`src/rtl/lpc_enc_pkg.sv`:
```
// Shared definitions for the LPC encoder front end.
//   DATA_W_DEF / FRAME_LEN_DEF : default sample width and frame length
//   LAST_BIT / USER_BIT        : FIFO entry flag offsets above the data field,
//                                entry layout is {user, last, data}
//   fsm_state_t                : frame slicer FSM states
package lpc_enc_pkg;

    localparam int DATA_W_DEF    = 16;
    localparam int FRAME_LEN_DEF = 4;

    localparam int LAST_BIT = 0;
    localparam int USER_BIT = 1;

    typedef enum logic {
        PASS = 1'b0,
        PAD  = 1'b1
    } fsm_state_t;

endpackage

```
`src/rtl/axis_frame_slicer_if.sv`:
```
// Sample-side bus of the frame slicer: AXI-Stream input beats plus the framed
// sample output toward the encoder core.
//   slave  : view of the slicer (accepts T* beats, drives the framed output)
//   master : view of the source/sink environment
interface axis_frame_slicer_if
    import lpc_enc_pkg::*;
#(
    parameter int DATA_W     = DATA_W_DEF,
    parameter int FIFO_DEPTH = 8
);
    localparam int LEVEL_W = $clog2(FIFO_DEPTH + 1);

    logic               TVALID;
    logic               TREADY;
    logic [DATA_W-1:0]  TDATA;
    logic               TLAST;
    logic               TUSER;
    logic               READY;
    logic               VALID;
    logic [DATA_W-1:0]  SAMPLE;
    logic               LAST;
    logic               SAMPLE_LAST;
    logic               USER_OUT;
    logic [LEVEL_W-1:0] LEVEL;

    modport slave (
        input  TVALID, TDATA, TLAST, TUSER, READY,
        output TREADY, VALID, SAMPLE, LAST, SAMPLE_LAST, USER_OUT, LEVEL
    );

    modport master (
        output TVALID, TDATA, TLAST, TUSER, READY,
        input  TREADY, VALID, SAMPLE, LAST, SAMPLE_LAST, USER_OUT, LEVEL
    );

endinterface

```
`src/rtl/axis_sync_fifo.sv`:
```
// Synchronous FIFO with a registered occupancy count and a read port that
// shows the head entry combinationally (first-word fall-through).
//   ACLK, ARESET_N : clock, async active-low reset
//   push, wdata    : write request and entry (ignored when full)
//   pop, rdata     : read request (ignored when empty) and head entry
//   full, empty    : occupancy flags
//   level          : number of stored entries
module axis_sync_fifo #(
    parameter int WIDTH = 18,
    parameter int DEPTH = 8
) (
    input  logic                       ACLK,
    input  logic                       ARESET_N,
    input  logic                       push,
    input  logic [WIDTH-1:0]           wdata,
    input  logic                       pop,
    output logic [WIDTH-1:0]           rdata,
    output logic                       full,
    output logic                       empty,
    output logic [$clog2(DEPTH+1)-1:0] level
);
    localparam int AW = $clog2(DEPTH);
    localparam int LW = $clog2(DEPTH + 1);

    logic [WIDTH-1:0] mem [DEPTH];
    logic [AW-1:0]    wr_ptr;
    logic [AW-1:0]    rd_ptr;
    logic [LW-1:0]    count;
    logic             do_push;
    logic             do_pop;

    assign full    = (count == LW'(DEPTH));
    assign empty   = (count == '0);
    assign do_push = push && !full;
    assign do_pop  = pop && !empty;

    // DEPTH is a power of two, so the pointers wrap by natural overflow.
    always_ff @(posedge ACLK or negedge ARESET_N) begin
        if (!ARESET_N) begin
            wr_ptr <= '0;
            rd_ptr <= '0;
            count  <= '0;
        end else begin
            if (do_push) wr_ptr <= wr_ptr + 1'b1;
            if (do_pop)  rd_ptr <= rd_ptr + 1'b1;
            case ({do_push, do_pop})
                2'b10:   count <= count + 1'b1;
                2'b01:   count <= count - 1'b1;
                default: count <= count;
            endcase
        end
    end

    always_ff @(posedge ACLK) begin
        if (do_push) mem[wr_ptr] <= wdata;
    end

    assign rdata = mem[rd_ptr];
    assign level = count;

endmodule

```
`src/rtl/axis_frame_slicer.sv`:
```
// Slices an AXI-Stream sample stream into FRAME_LEN-sample analysis frames.
//   ACLK, ARESET_N : clock, async active-low reset
//   bus (slave)    : T* input beats with TREADY; READY/VALID/SAMPLE/LAST
//                    output beats, SAMPLE_LAST (beat carried TLAST),
//                    USER_OUT (resync pulse), LEVEL (FIFO occupancy)
//
// state | meaning
// PASS  | pop FIFO entries: data beats are emitted, markers restart the frame
// PAD   | emit zero samples until the current frame is complete
module axis_frame_slicer
    import lpc_enc_pkg::*;
#(
    parameter int DATA_W     = DATA_W_DEF,
    parameter int FRAME_LEN  = FRAME_LEN_DEF,
    parameter int FIFO_DEPTH = 8,
    parameter bit PAD_SHORT  = 1'b1
) (
    input  logic               ACLK,
    input  logic               ARESET_N,
    axis_frame_slicer_if.slave bus
);
    localparam int EW = DATA_W + 2;
    localparam int FW = $clog2(FRAME_LEN);
    localparam int LW = $clog2(FIFO_DEPTH + 1);
    localparam logic [FW-1:0] FCNT_MAX = FW'(FRAME_LEN - 1);

    logic              rst_done;
    fsm_state_t        state, state_n;
    logic [FW-1:0]     fcnt, fcnt_n;
    logic [EW-1:0]     fifo_wdata, fifo_rdata;
    logic              fifo_full, fifo_empty;
    logic [LW-1:0]     fifo_level;
    logic              push, pop, load, load_ok, out_hs;
    logic [DATA_W-1:0] ld_sample, head_data;
    logic              ld_last, ld_slast, head_last, head_user;
    logic              out_valid, out_last, out_slast, user_q, user_n;
    logic [DATA_W-1:0] out_sample;

    always_ff @(posedge ACLK or negedge ARESET_N) begin
        if (!ARESET_N) rst_done <= 1'b0;
        else           rst_done <= 1'b1;
    end

    // !fifo_full is LEVEL < FIFO_DEPTH taken from the registered count.
    assign bus.TREADY = rst_done && !fifo_full;
    assign push       = bus.TVALID && bus.TREADY;

    // Marker beats carry no sample: data and TLAST are stored as zero.
    always_comb begin
        fifo_wdata = '0;
        if (bus.TUSER) begin
            fifo_wdata[DATA_W+USER_BIT] = 1'b1;
        end else begin
            fifo_wdata[DATA_W-1:0]      = bus.TDATA;
            fifo_wdata[DATA_W+LAST_BIT] = bus.TLAST;
        end
    end

    axis_sync_fifo #(.WIDTH(EW), .DEPTH(FIFO_DEPTH)) u_fifo (
        .ACLK     (ACLK),
        .ARESET_N (ARESET_N),
        .push     (push),
        .wdata    (fifo_wdata),
        .pop      (pop),
        .rdata    (fifo_rdata),
        .full     (fifo_full),
        .empty    (fifo_empty),
        .level    (fifo_level)
    );

    assign head_data = fifo_rdata[DATA_W-1:0];
    assign head_last = fifo_rdata[DATA_W+LAST_BIT];
    assign head_user = fifo_rdata[DATA_W+USER_BIT];

    assign out_hs  = out_valid && bus.READY;
    assign load_ok = !out_valid || bus.READY;

    // fcnt is the frame position of the next beat to enter the output
    // register, so LAST can be decided at load time.
    always_comb begin
        state_n   = state;
        fcnt_n    = fcnt;
        pop       = 1'b0;
        load      = 1'b0;
        ld_sample = '0;
        ld_last   = 1'b0;
        ld_slast  = 1'b0;
        user_n    = 1'b0;
        case (state)
            PASS: begin
                if (!fifo_empty && load_ok) begin
                    pop = 1'b1;
                    if (head_user) begin
                        user_n = 1'b1;
                        fcnt_n = '0;
                    end else begin
                        load      = 1'b1;
                        ld_sample = head_data;
                        ld_slast  = head_last;
                        if (fcnt == FCNT_MAX) begin
                            ld_last = 1'b1;
                            fcnt_n  = '0;
                        end else if (head_last) begin
                            if (PAD_SHORT) begin
                                fcnt_n  = fcnt + 1'b1;
                                state_n = PAD;
                            end else begin
                                ld_last = 1'b1;
                                fcnt_n  = '0;
                            end
                        end else begin
                            fcnt_n = fcnt + 1'b1;
                        end
                    end
                end
            end
            PAD: begin
                if (load_ok) begin
                    load = 1'b1;
                    if (fcnt == FCNT_MAX) begin
                        ld_last = 1'b1;
                        fcnt_n  = '0;
                        state_n = PASS;
                    end else begin
                        fcnt_n = fcnt + 1'b1;
                    end
                end
            end
        endcase
    end

    always_ff @(posedge ACLK or negedge ARESET_N) begin
        if (!ARESET_N) begin
            state  <= PASS;
            fcnt   <= '0;
            user_q <= 1'b0;
        end else begin
            state  <= state_n;
            fcnt   <= fcnt_n;
            user_q <= user_n;
        end
    end

    always_ff @(posedge ACLK or negedge ARESET_N) begin
        if (!ARESET_N) begin
            out_valid  <= 1'b0;
            out_sample <= '0;
            out_last   <= 1'b0;
            out_slast  <= 1'b0;
        end else if (load) begin
            out_valid  <= 1'b1;
            out_sample <= ld_sample;
            out_last   <= ld_last;
            out_slast  <= ld_slast;
        end else if (out_hs) begin
            out_valid  <= 1'b0;
        end
    end

    assign bus.VALID       = out_valid;
    assign bus.SAMPLE      = out_sample;
    assign bus.LAST        = out_last;
    assign bus.SAMPLE_LAST = out_slast;
    assign bus.USER_OUT    = user_q;
    assign bus.LEVEL       = fifo_level;

endmodule

```
`src/flat_wrapper.sv`:
```
// flat-port wrapper written by rule: the top's interface ports become plain ports
module axis_frame_slicer_flat import lpc_enc_pkg::*;
#(
    parameter int DATA_W     = DATA_W_DEF,
    parameter int FRAME_LEN  = FRAME_LEN_DEF,
    parameter int FIFO_DEPTH = 8,
    parameter bit PAD_SHORT  = 1'b1
)
  (ACLK, ARESET_N, bus_TVALID, bus_TDATA, bus_TLAST, bus_TUSER, bus_READY, bus_TREADY, bus_VALID, bus_SAMPLE, bus_LAST, bus_SAMPLE_LAST, bus_USER_OUT, bus_LEVEL);
  axis_frame_slicer_if #(.DATA_W(DATA_W), .FIFO_DEPTH(FIFO_DEPTH)) bus_i ();
  input  logic ACLK;
  input  logic ARESET_N;
  input wire logic [$bits(bus_i.TVALID)-1:0] bus_TVALID;
  input wire logic [$bits(bus_i.TDATA)-1:0] bus_TDATA;
  input wire logic [$bits(bus_i.TLAST)-1:0] bus_TLAST;
  input wire logic [$bits(bus_i.TUSER)-1:0] bus_TUSER;
  input wire logic [$bits(bus_i.READY)-1:0] bus_READY;
  output wire logic [$bits(bus_i.TREADY)-1:0] bus_TREADY;
  output wire logic [$bits(bus_i.VALID)-1:0] bus_VALID;
  output wire logic [$bits(bus_i.SAMPLE)-1:0] bus_SAMPLE;
  output wire logic [$bits(bus_i.LAST)-1:0] bus_LAST;
  output wire logic [$bits(bus_i.SAMPLE_LAST)-1:0] bus_SAMPLE_LAST;
  output wire logic [$bits(bus_i.USER_OUT)-1:0] bus_USER_OUT;
  output wire logic [$bits(bus_i.LEVEL)-1:0] bus_LEVEL;
  assign bus_i.TVALID = bus_TVALID;
  assign bus_i.TDATA = bus_TDATA;
  assign bus_i.TLAST = bus_TLAST;
  assign bus_i.TUSER = bus_TUSER;
  assign bus_i.READY = bus_READY;
  assign bus_TREADY = bus_i.TREADY;
  assign bus_VALID = bus_i.VALID;
  assign bus_SAMPLE = bus_i.SAMPLE;
  assign bus_LAST = bus_i.LAST;
  assign bus_SAMPLE_LAST = bus_i.SAMPLE_LAST;
  assign bus_USER_OUT = bus_i.USER_OUT;
  assign bus_LEVEL = bus_i.LEVEL;
  axis_frame_slicer #(.DATA_W(DATA_W), .FRAME_LEN(FRAME_LEN), .FIFO_DEPTH(FIFO_DEPTH), .PAD_SHORT(PAD_SHORT)) u_core (.ACLK(ACLK), .ARESET_N(ARESET_N), .bus(bus_i));
endmodule
```
`config.mk`:
```
export PLATFORM = ihp-sg13g2
export DESIGN_NAME = axis_frame_slicer_flat
export DESIGN_NICKNAME = d
export VERILOG_FILES = /design/src/rtl/lpc_enc_pkg.sv /design/src/rtl/axis_frame_slicer_if.sv /design/src/rtl/axis_sync_fifo.sv /design/src/rtl/axis_frame_slicer.sv /design/src/flat_wrapper.sv
export SDC_FILE = /design/constraint.sdc
export NUM_CORES = 1
export LEC_CHECK = 0
export BUFFER_PORTS_ARGS = -buffer_cell sg13g2_buf_2
export CORE_ASPECT_RATIO = 2
export CORE_MARGIN = 20
export CORE_UTILIZATION = 65
export DETAILED_ROUTE_END_ITERATION = 10
export PLACE_DENSITY = 0.94
export SYNTH_ARGS = -nofsm -noshare
export SYNTH_HDL_FRONTEND = slang
export SYNTH_SLANG_ARGS = --single-unit
```
`constraint.sdc`:
```
create_clock -name ACLK -period 2 [get_ports ACLK]
set_clock_uncertainty 0.2 [all_clocks]
set_input_delay 0.1 -clock ACLK [delete_from_list [all_inputs] [get_ports ACLK]]
set_output_delay 0.1 -clock ACLK [all_outputs]
set_load 0.01 [all_outputs]
```
==> impl_metrics.tcl, run 1 <==
set metrics [dict create \
    finish.instance_area_sq_um 18300 \
    grt_antenna_before_repair 0 \
    drive_above_1_share_pct 12.5 \
    final.setup.tns_ns 0 \
    last_weighted_congestion_value_of_the_routability_driven_placer 0.535 \
    grt_pass1_vias 6575 \
    synth.top_cell.area_share_pct 57.1 \
    slew_violations 0 \
    die-area_sq_um 38100 \
    main_combinational_cell_family_by_area_after_synthesis "multiplexers" \
    final_instance_count_without_filler_cells 1020 \
    outcome "finished, violations left" \
    violations "fanout limit" \
    grt_start_max_net_pins 17 \
    ys_ff_latch 178 \
    synth-xor-area-share_pct 0.856 \
    detailroute.via_count 6873 \
    layout-area-overhead-vs-synth_pct 19.8 \
    max_cap_violations 0 \
    drt_wl_total_mm 33.4 \
    finalCritPeriodShare_pct 92.7 \
    clockBufferDepth 3 \
    worstSetupPathType "flop to flop" \
    maximum_clock_frequency_ghz 0.539 \
    place_hpwl_mm 21.0 \
    period_needed_ns 1.85 \
    drv_fanout 1 \
    worst_setup_path_start_kind "flop" \
    yosys.cell_types.count 31 \
    hold_violations 0 \
    vias_per_cell 6.74 \
    synth_sequential_area_ratio_pct 57.1 \
    fin_worst_hold_slack_ns 0.0843 \
    core_area_sq_um 22900 \
    place_inst 932 \
    finalSetupViolCount 0 \
    synthesis.instances 737 \
    yosys-top-cells-area "dfrbpq_1 57%, o21ai_1 9.5%, mux4_1 8.7%" \
    die-width_um 148 \
    worst_skew_pair.late_latency_ns 0.37 \
    timing.slew.headroom_pct 82.0 \
    post_cts_hold_buffer_count 25 \
    cts_setup_buffers 0 \
    cts_made_buffers 49 \
    worst_hold_path_type "flop to flop" \
    clock-root-buffer "buf_8" \
    floorplan.rows 56 \
    final_nets 1030 \
    worstMarginPinSlew_ns 0.452 \
    detail_route.iter0.violations 557 \
    dr.pass1.iters 5 \
    synth-warning-count 1 \
    filler_cell_count 719 \
    grt_pass1_wl_mm 50.6 \
    post_synth_mux_area_share_pct 12.4 \
    synth_top_cell_by_area "dfrbpq_1" \
    rsz0062_at_grt "false" \
    grtUsageTotal_pct 12.1 \
    cts_htree_levels 5 \
    globalRoute.totalOverflow 0 \
    tapcell.inserted 0 \
    drcViolationCount 0 \
    antenna-diode-count 0 \
    placed_area_sq_um 16300 \
    route.antenna.remaining_nets 0 \
    initial_core_util_pct 66.8 \
    post_synth_instance_area_sq_um 15300 \
    power_uw 14700 \
    synth_compound_gate_area_share_pct 10.1 \
    synth_simple_gate_area_share_pct 12.3 \
    p_per_area_nw_per_um2 803 \
    clock_tree_from_tritoncts "built" \
    crit_required_ns 2.02 \
    timing.critical_path.to_type "flop" \
    chipHeight_um 257 \
    cp_data_arrival_time_ns 1.87 \
    path_max_fanout 8 \
    cts.repair.resized 0 \
    p_leak_uw 0.453 \
    clkTransAtPathRegs_ns 0.03 \
    numPortBuffers 46 \
    cts_num_sinks 178 \
    synthesis.area_per_instance_sq_um 20.7 \
    average_wire_per_standard_cell_um 32.8 \
    floorplan.io_pins 47 \
    vdd_drop_max_mv 11.7 \
]
kinds of logic (layout without fill, tap and decap cells):
kind of cell | count (synthesis) | count (layout)
AOI/OAI and AO/OA | 168 | 168
xor gates and xnor gates | 9 | 9
buffers and inverters | 83 | 222
DFF | 178 | 178
muxes | 66 | 66
other | 1 | 145
and+or+nand+nor | 232 | 232
power by group:
| group | switching (uW) | internal (uW) |
|---|---|---|
| sequential | 681 | 6830 |
| clock | 1200 | 2390 |
| combinational | 1780 | 1790 |
| total | 3660 | 11000 |
final timing paths:
path	endpoint	cells after the start	slack, ns	start
setup / recovery	u_core.u_fifo.mem[3][1]	7	0.15	u_core.u_fifo.level[1]
hold / removal	u_core.u_fifo.mem[0][13]	2	0.08	u_core.u_fifo.mem[0][13]
setup reg to reg	u_core.u_fifo.mem[3][1]	7	0.15	u_core.u_fifo.level[1]
hold reg to reg	u_core.u_fifo.mem[0][13]	2	0.08	u_core.u_fifo.mem[0][13]
max in group asynchronous	u_core.bus.SAMPLE[8]	4	1.00	ARESET_N
min in group asynchronous	u_core.u_fifo.level[0]	2	0.13	ARESET_N
metrics by stage:
stage | util [%] | setup WS, ns
floorplan | - | 0.658
detailed placement | 71.3 | 0.296
global route | 80.0 | 0.0148
global placement | 71.3 | 0.363
CTS | 80.0 | 0.207
finish | 80.0 | 0.146
registers in the layout, summed over array words and instances (netlist names):
name,cells
u_core.u_fifo.level,4
u_core.rst_done,1
u_core.bus.SAMPLE,16
u_core.bus.LAST,1
u_core.bus.SAMPLE_LAST,1
u_core.u_fifo.rd_ptr,3
u_core.bus.VALID,1
u_core.bus.USER_OUT,1
u_core.fcnt,2
u_core.u_fifo.mem,144
u_core.state,1
u_core.u_fifo.wr_ptr,3
metal layers:
metal / vias to the layer above / global-route usage, % / part of all wire, % / routed length (um)
Metal5: - / 0 / 0.11 / 36
Metal4: 4 / 1.92 / 12 / 3980
Metal3: 468 / 14.1 / 34 / 11500
Metal2: 3286 / 35.3 / 54 / 17900
Metal1: 3115 / - / - / -
final cells by class:
| class | count | area, sq um | share of cell area (%) |
|---|---|---|---|
| flip-flops and latches | 178 | 8720 | 47.7 |
| multi-input cells | 475 | 5430 | 29.7 |
| clock buffers | 49 | 1500 | 8.23 |
| repair buffers | 154 | 1470 | 8.06 |
| tie cells | 145 | 1050 | 5.75 |
| clock inverters | 14 | 76.2 | 0.417 |
| inverters | 5 | 27.2 | 0.149 |
synthesized netlist by cell type, drive strengths merged:
cell type and instances:
nor2 4, a221oi 1, nand4 3, nor3 3, nand3b 1, buf 78, and2 3, dfrbpq 178
o21ai 160, xor2 3, nand2 179, nor4 2, mux4 35, a21oi 7, nand3 11, tiehi 1
nor2b 5, nand2b 21, mux2 31, xnor2 6, inv 5
worst max-delay path: stages, from the launching register on:
cell,delay (ns)
dfrbpq_1,0.28
nor3_2,0.10
a21oi_2,0.18
buf_1,0.20
nand4_1,0.21
buf_1,0.18
buf_1,0.18
o21ai_1,0.16
cells in the final DEF, fill, tap and decap left out, types with 4 or more instances in the layout:
cell type      synthesis  routed
buf_16                 3      16
buf_1                 30      72
buf_8                 19      34
mux2_1                31      31
nor2b_1                4       4
o21ai_1              160     160
xnor2_1                6       6
nand2_2               15      15
mux4_1                35      35
a21oi_1                6       6
inv_1                  5      19
dfrbpq_1             178     178
nand2_1              164     164
nand3_1               11      11
tiehi                  1     145
buf_2                 18      54
nand2b_1              21      21
dlygate4sd3_1          0      25
Power figures use the tool's default switching activity.
==> inputs of run 2 (changes only) <==
--- a/config.mk
+++ b/config.mk
@@ -11,6 +11,7 @@
 export CORE_UTILIZATION = 65
 export DETAILED_ROUTE_END_ITERATION = 10
 export PLACE_DENSITY = 0.94
+export SETUP_SLACK_MARGIN = 0.5
 export SYNTH_ARGS = -nofsm -noshare
 export SYNTH_HDL_FRONTEND = slang
 export SYNTH_SLANG_ARGS = --single-unit
==> run 2 against run 1 <==
  * The run still ends with fanout limit unresolved
  * Die area is the same
  * First-iteration DRC count grew 54%
  * Core utilization increased by 2.6 points
  * Fmax rose by 14%
  * Sequential share of layout area is 1.4 points lower
  * Worst hold slack gained 0.0035 ns
  * Register-to-register slack better by 0.23 ns
  * Largest cell class unchanged
  * Final cell count increased by 3.7%
  * Design area increased by 3.3%
  * Clock-buffer cell count unchanged
  * Setup slack better by 0.23 ns
==> impl_metrics.tcl, run 2 (synthesis gave the netlist of run 1 again) <==
set metrics [dict create \
    outcome "finished, violations left" \
    violations "fanout limit" \
    cts_made_buffers 49 \
    final.setup.tns_ns 0 \
    place_inst 932 \
    clkTransAtPathRegs_ns 0.03 \
    die-area_sq_um 38100 \
    worstSetupPathType "flop to flop" \
    core_area_sq_um 22900 \
    max_cap_violations 0 \
    floorplan.io_pins 47 \
    final_common_cell "dfrbpq_1" \
    drt_wl_total_mm 43.3 \
    drv_fanout 1 \
    drive_above_1_share_pct 17.7 \
    clockBufferDepth 3 \
    slew_violations 0 \
    crit_required_ns 2.06 \
    timing.slew.headroom_pct 84.8 \
    tapcell.inserted 0 \
    cts_num_sinks 178 \
    detailroute.via_count 7887 \
    period_needed_ns 1.63 \
    cells_along_the_critical_path "mux2_1 > mux4_1 > buf_2 > nor2_2 > o21ai_1 > mux2_1" \
    hold_violations 0 \
    clock-root-buffer "buf_8" \
    place_hpwl_mm 21.0 \
    grt_antenna_before_repair 0 \
    worst_hold_path_type "flop to flop" \
    layout.area.seq_sq_um 8730 \
    multi_input_area_sq_um 5450 \
    timing.critical_path.to_type "flop" \
    finalCritPeriodShare_pct 81.4 \
    p_clk_share_pct 23.5 \
    clock_tree_from_tritoncts "built" \
    grt_pass1_vias 6921 \
    worst_skew_pair.late_latency_ns 0.38 \
    finalSetupViolCount 0 \
    maximum_clock_frequency_ghz 0.614 \
    grt_start_max_net_pins 17 \
    detail_route.iter0.violations 860 \
    cts_htree_levels 5 \
    p_int_uw 11300 \
    grt_pass1_wl_mm 56.2 \
    combPwrFrac_pct 27.6 \
    initial_core_util_pct 66.8 \
    drcViolationCount 0 \
    final_instance_count_without_filler_cells 1058 \
    most-common-layout-cells "172 x dfrbpq_1, 162 x nand2_1, 160 x o21ai_1" \
    dr.pass1.iters 5 \
    registers.top_by_ff_count "u_core.u_fifo.mem" \
    average_wire_per_standard_cell_um 40.9 \
    dp_slack_ns 0.296 \
    final_nets 1068 \
    p_per_area_nw_per_um2 826 \
    cp_data_arrival_time_ns 1.69 \
    grtUsageTotal_pct 13.7 \
    layout-area-overhead-vs-synth_pct 23.7 \
    cell_with_the_largest_stage_delay_on_the_worst_path "o21ai_1" \
    total_switching_power_uw 4310 \
    rsz0062_at_grt "true" \
    vdd_drop_max_mv 9.60 \
    power.share.switching_pct 27.6 \
    filler_cell_count 651 \
    critPathMostFrequentCell "mux2_1" \
    worst_setup_path_start_kind "flop" \
    route.antenna.remaining_nets 0 \
    worst_slack_ns 0.373 \
    last_weighted_congestion_value_of_the_routability_driven_placer 0.535 \
    die-width_um 148 \
    chipHeight_um 257 \
    antenna-diode-count 0 \
    p_leak_uw 0.435 \
    path_max_fanout 8 \
    share_seq_of_total_power_pct 48.9 \
    numPortBuffers 46 \
    timing.critical_path.slowest_cell_delay_ns 0.26 \
    globalRoute.totalOverflow 0 \
    vias_per_cell 7.45 \
    floorplan.rows 56 \
    max_reg_flops 144 \
    worstMarginPinSlew_ns 0.381 \
]
[run 2: final timing paths]
| path | slack (ns) | endpoint | depth (start not counted) | from |
|---|---|---|---|---|
| min in group asynchronous | 0.15 | u_core.u_fifo.level[0] | 2 | ARESET_N |
| min reg2reg | 0.09 | u_core.u_fifo.mem[6][4] | 2 | u_core.u_fifo.mem[6][4] |
| max in group asynchronous | 0.96 | u_core.bus.SAMPLE[8] | 4 | ARESET_N |
| max reg2reg | 0.37 | u_core.bus.LAST | 6 | u_core.u_fifo.rd_ptr[0] |
| min | 0.09 | u_core.u_fifo.mem[6][4] | 2 | u_core.u_fifo.mem[6][4] |
| max | 0.37 | u_core.bus.LAST | 6 | u_core.u_fifo.rd_ptr[0] |
[run 2: metal layers]
layer   up-vias  wire length, um  track usage [%]  share of wire [%]
Metal2     3837            20700             38.7                 48
Metal5        -               71                0               0.16
Metal4       15             8120             3.88                 19
Metal1     3195                -                -                  -
Metal3      840            14400             15.6                 33
[run 2: cell type report]
cell class | count | area share [%]
clock buffer | 49 | 7.97
tie | 145 | 5.57
multi-input combinational | 475 | 28.9
sequential | 178 | 46.2
inverter | 5 | 0.144
timing repair buffer | 192 | 10.8
clock inverter | 14 | 0.404
[run 2: power by group through the flow]
stage | Clock, uW | Sequential [uW] | Combinational, uW
4_1_cts | 3580 | 7510 | 3570
2_1_floorplan | 0 | 7200 | 2940
3_3_place_gp | 0 | 7440 | 3170
3_5_place_dp | 0 | 7500 | 3330
5_1_grt | 3800 | 7670 | 4490
6_report | 3670 | 7620 | 4300
[run 2: stage by stage]
step           util (%)  total power [uW]  area, sq um  hold WS [ns]
5_1_grt            82.6             16000        18900         0.105
4_1_cts            80.7             14700        18500        0.0855
3_3_place_gp       71.3             10600        16300        0.0709
2_1_floorplan         -             10100        16300      -0.00299
3_5_place_dp       71.3             10800        16300        0.0769
6_report           82.6             15600        18900        0.0878
[run 2: timing repair]
action	CTS	global route
endpoints found under the hold margin	156	0
setup buffers	10	28
gates resized for setup	39	51
pin swaps	4	11
hold buffers	25	0
endpoints found under the setup margin	151	143
[run 2: critical path, delay by kind of cell, from the launching register on]
kind | cells | cell delay (ns)
AND/OR/NAND/NOR | 1 | 0.05
buffers and inverters | 1 | 0.12
AO/OA/AOI/OAI | 1 | 0.26
flip-flops | 1 | 0.24
multiplexers | 3 | 0.66
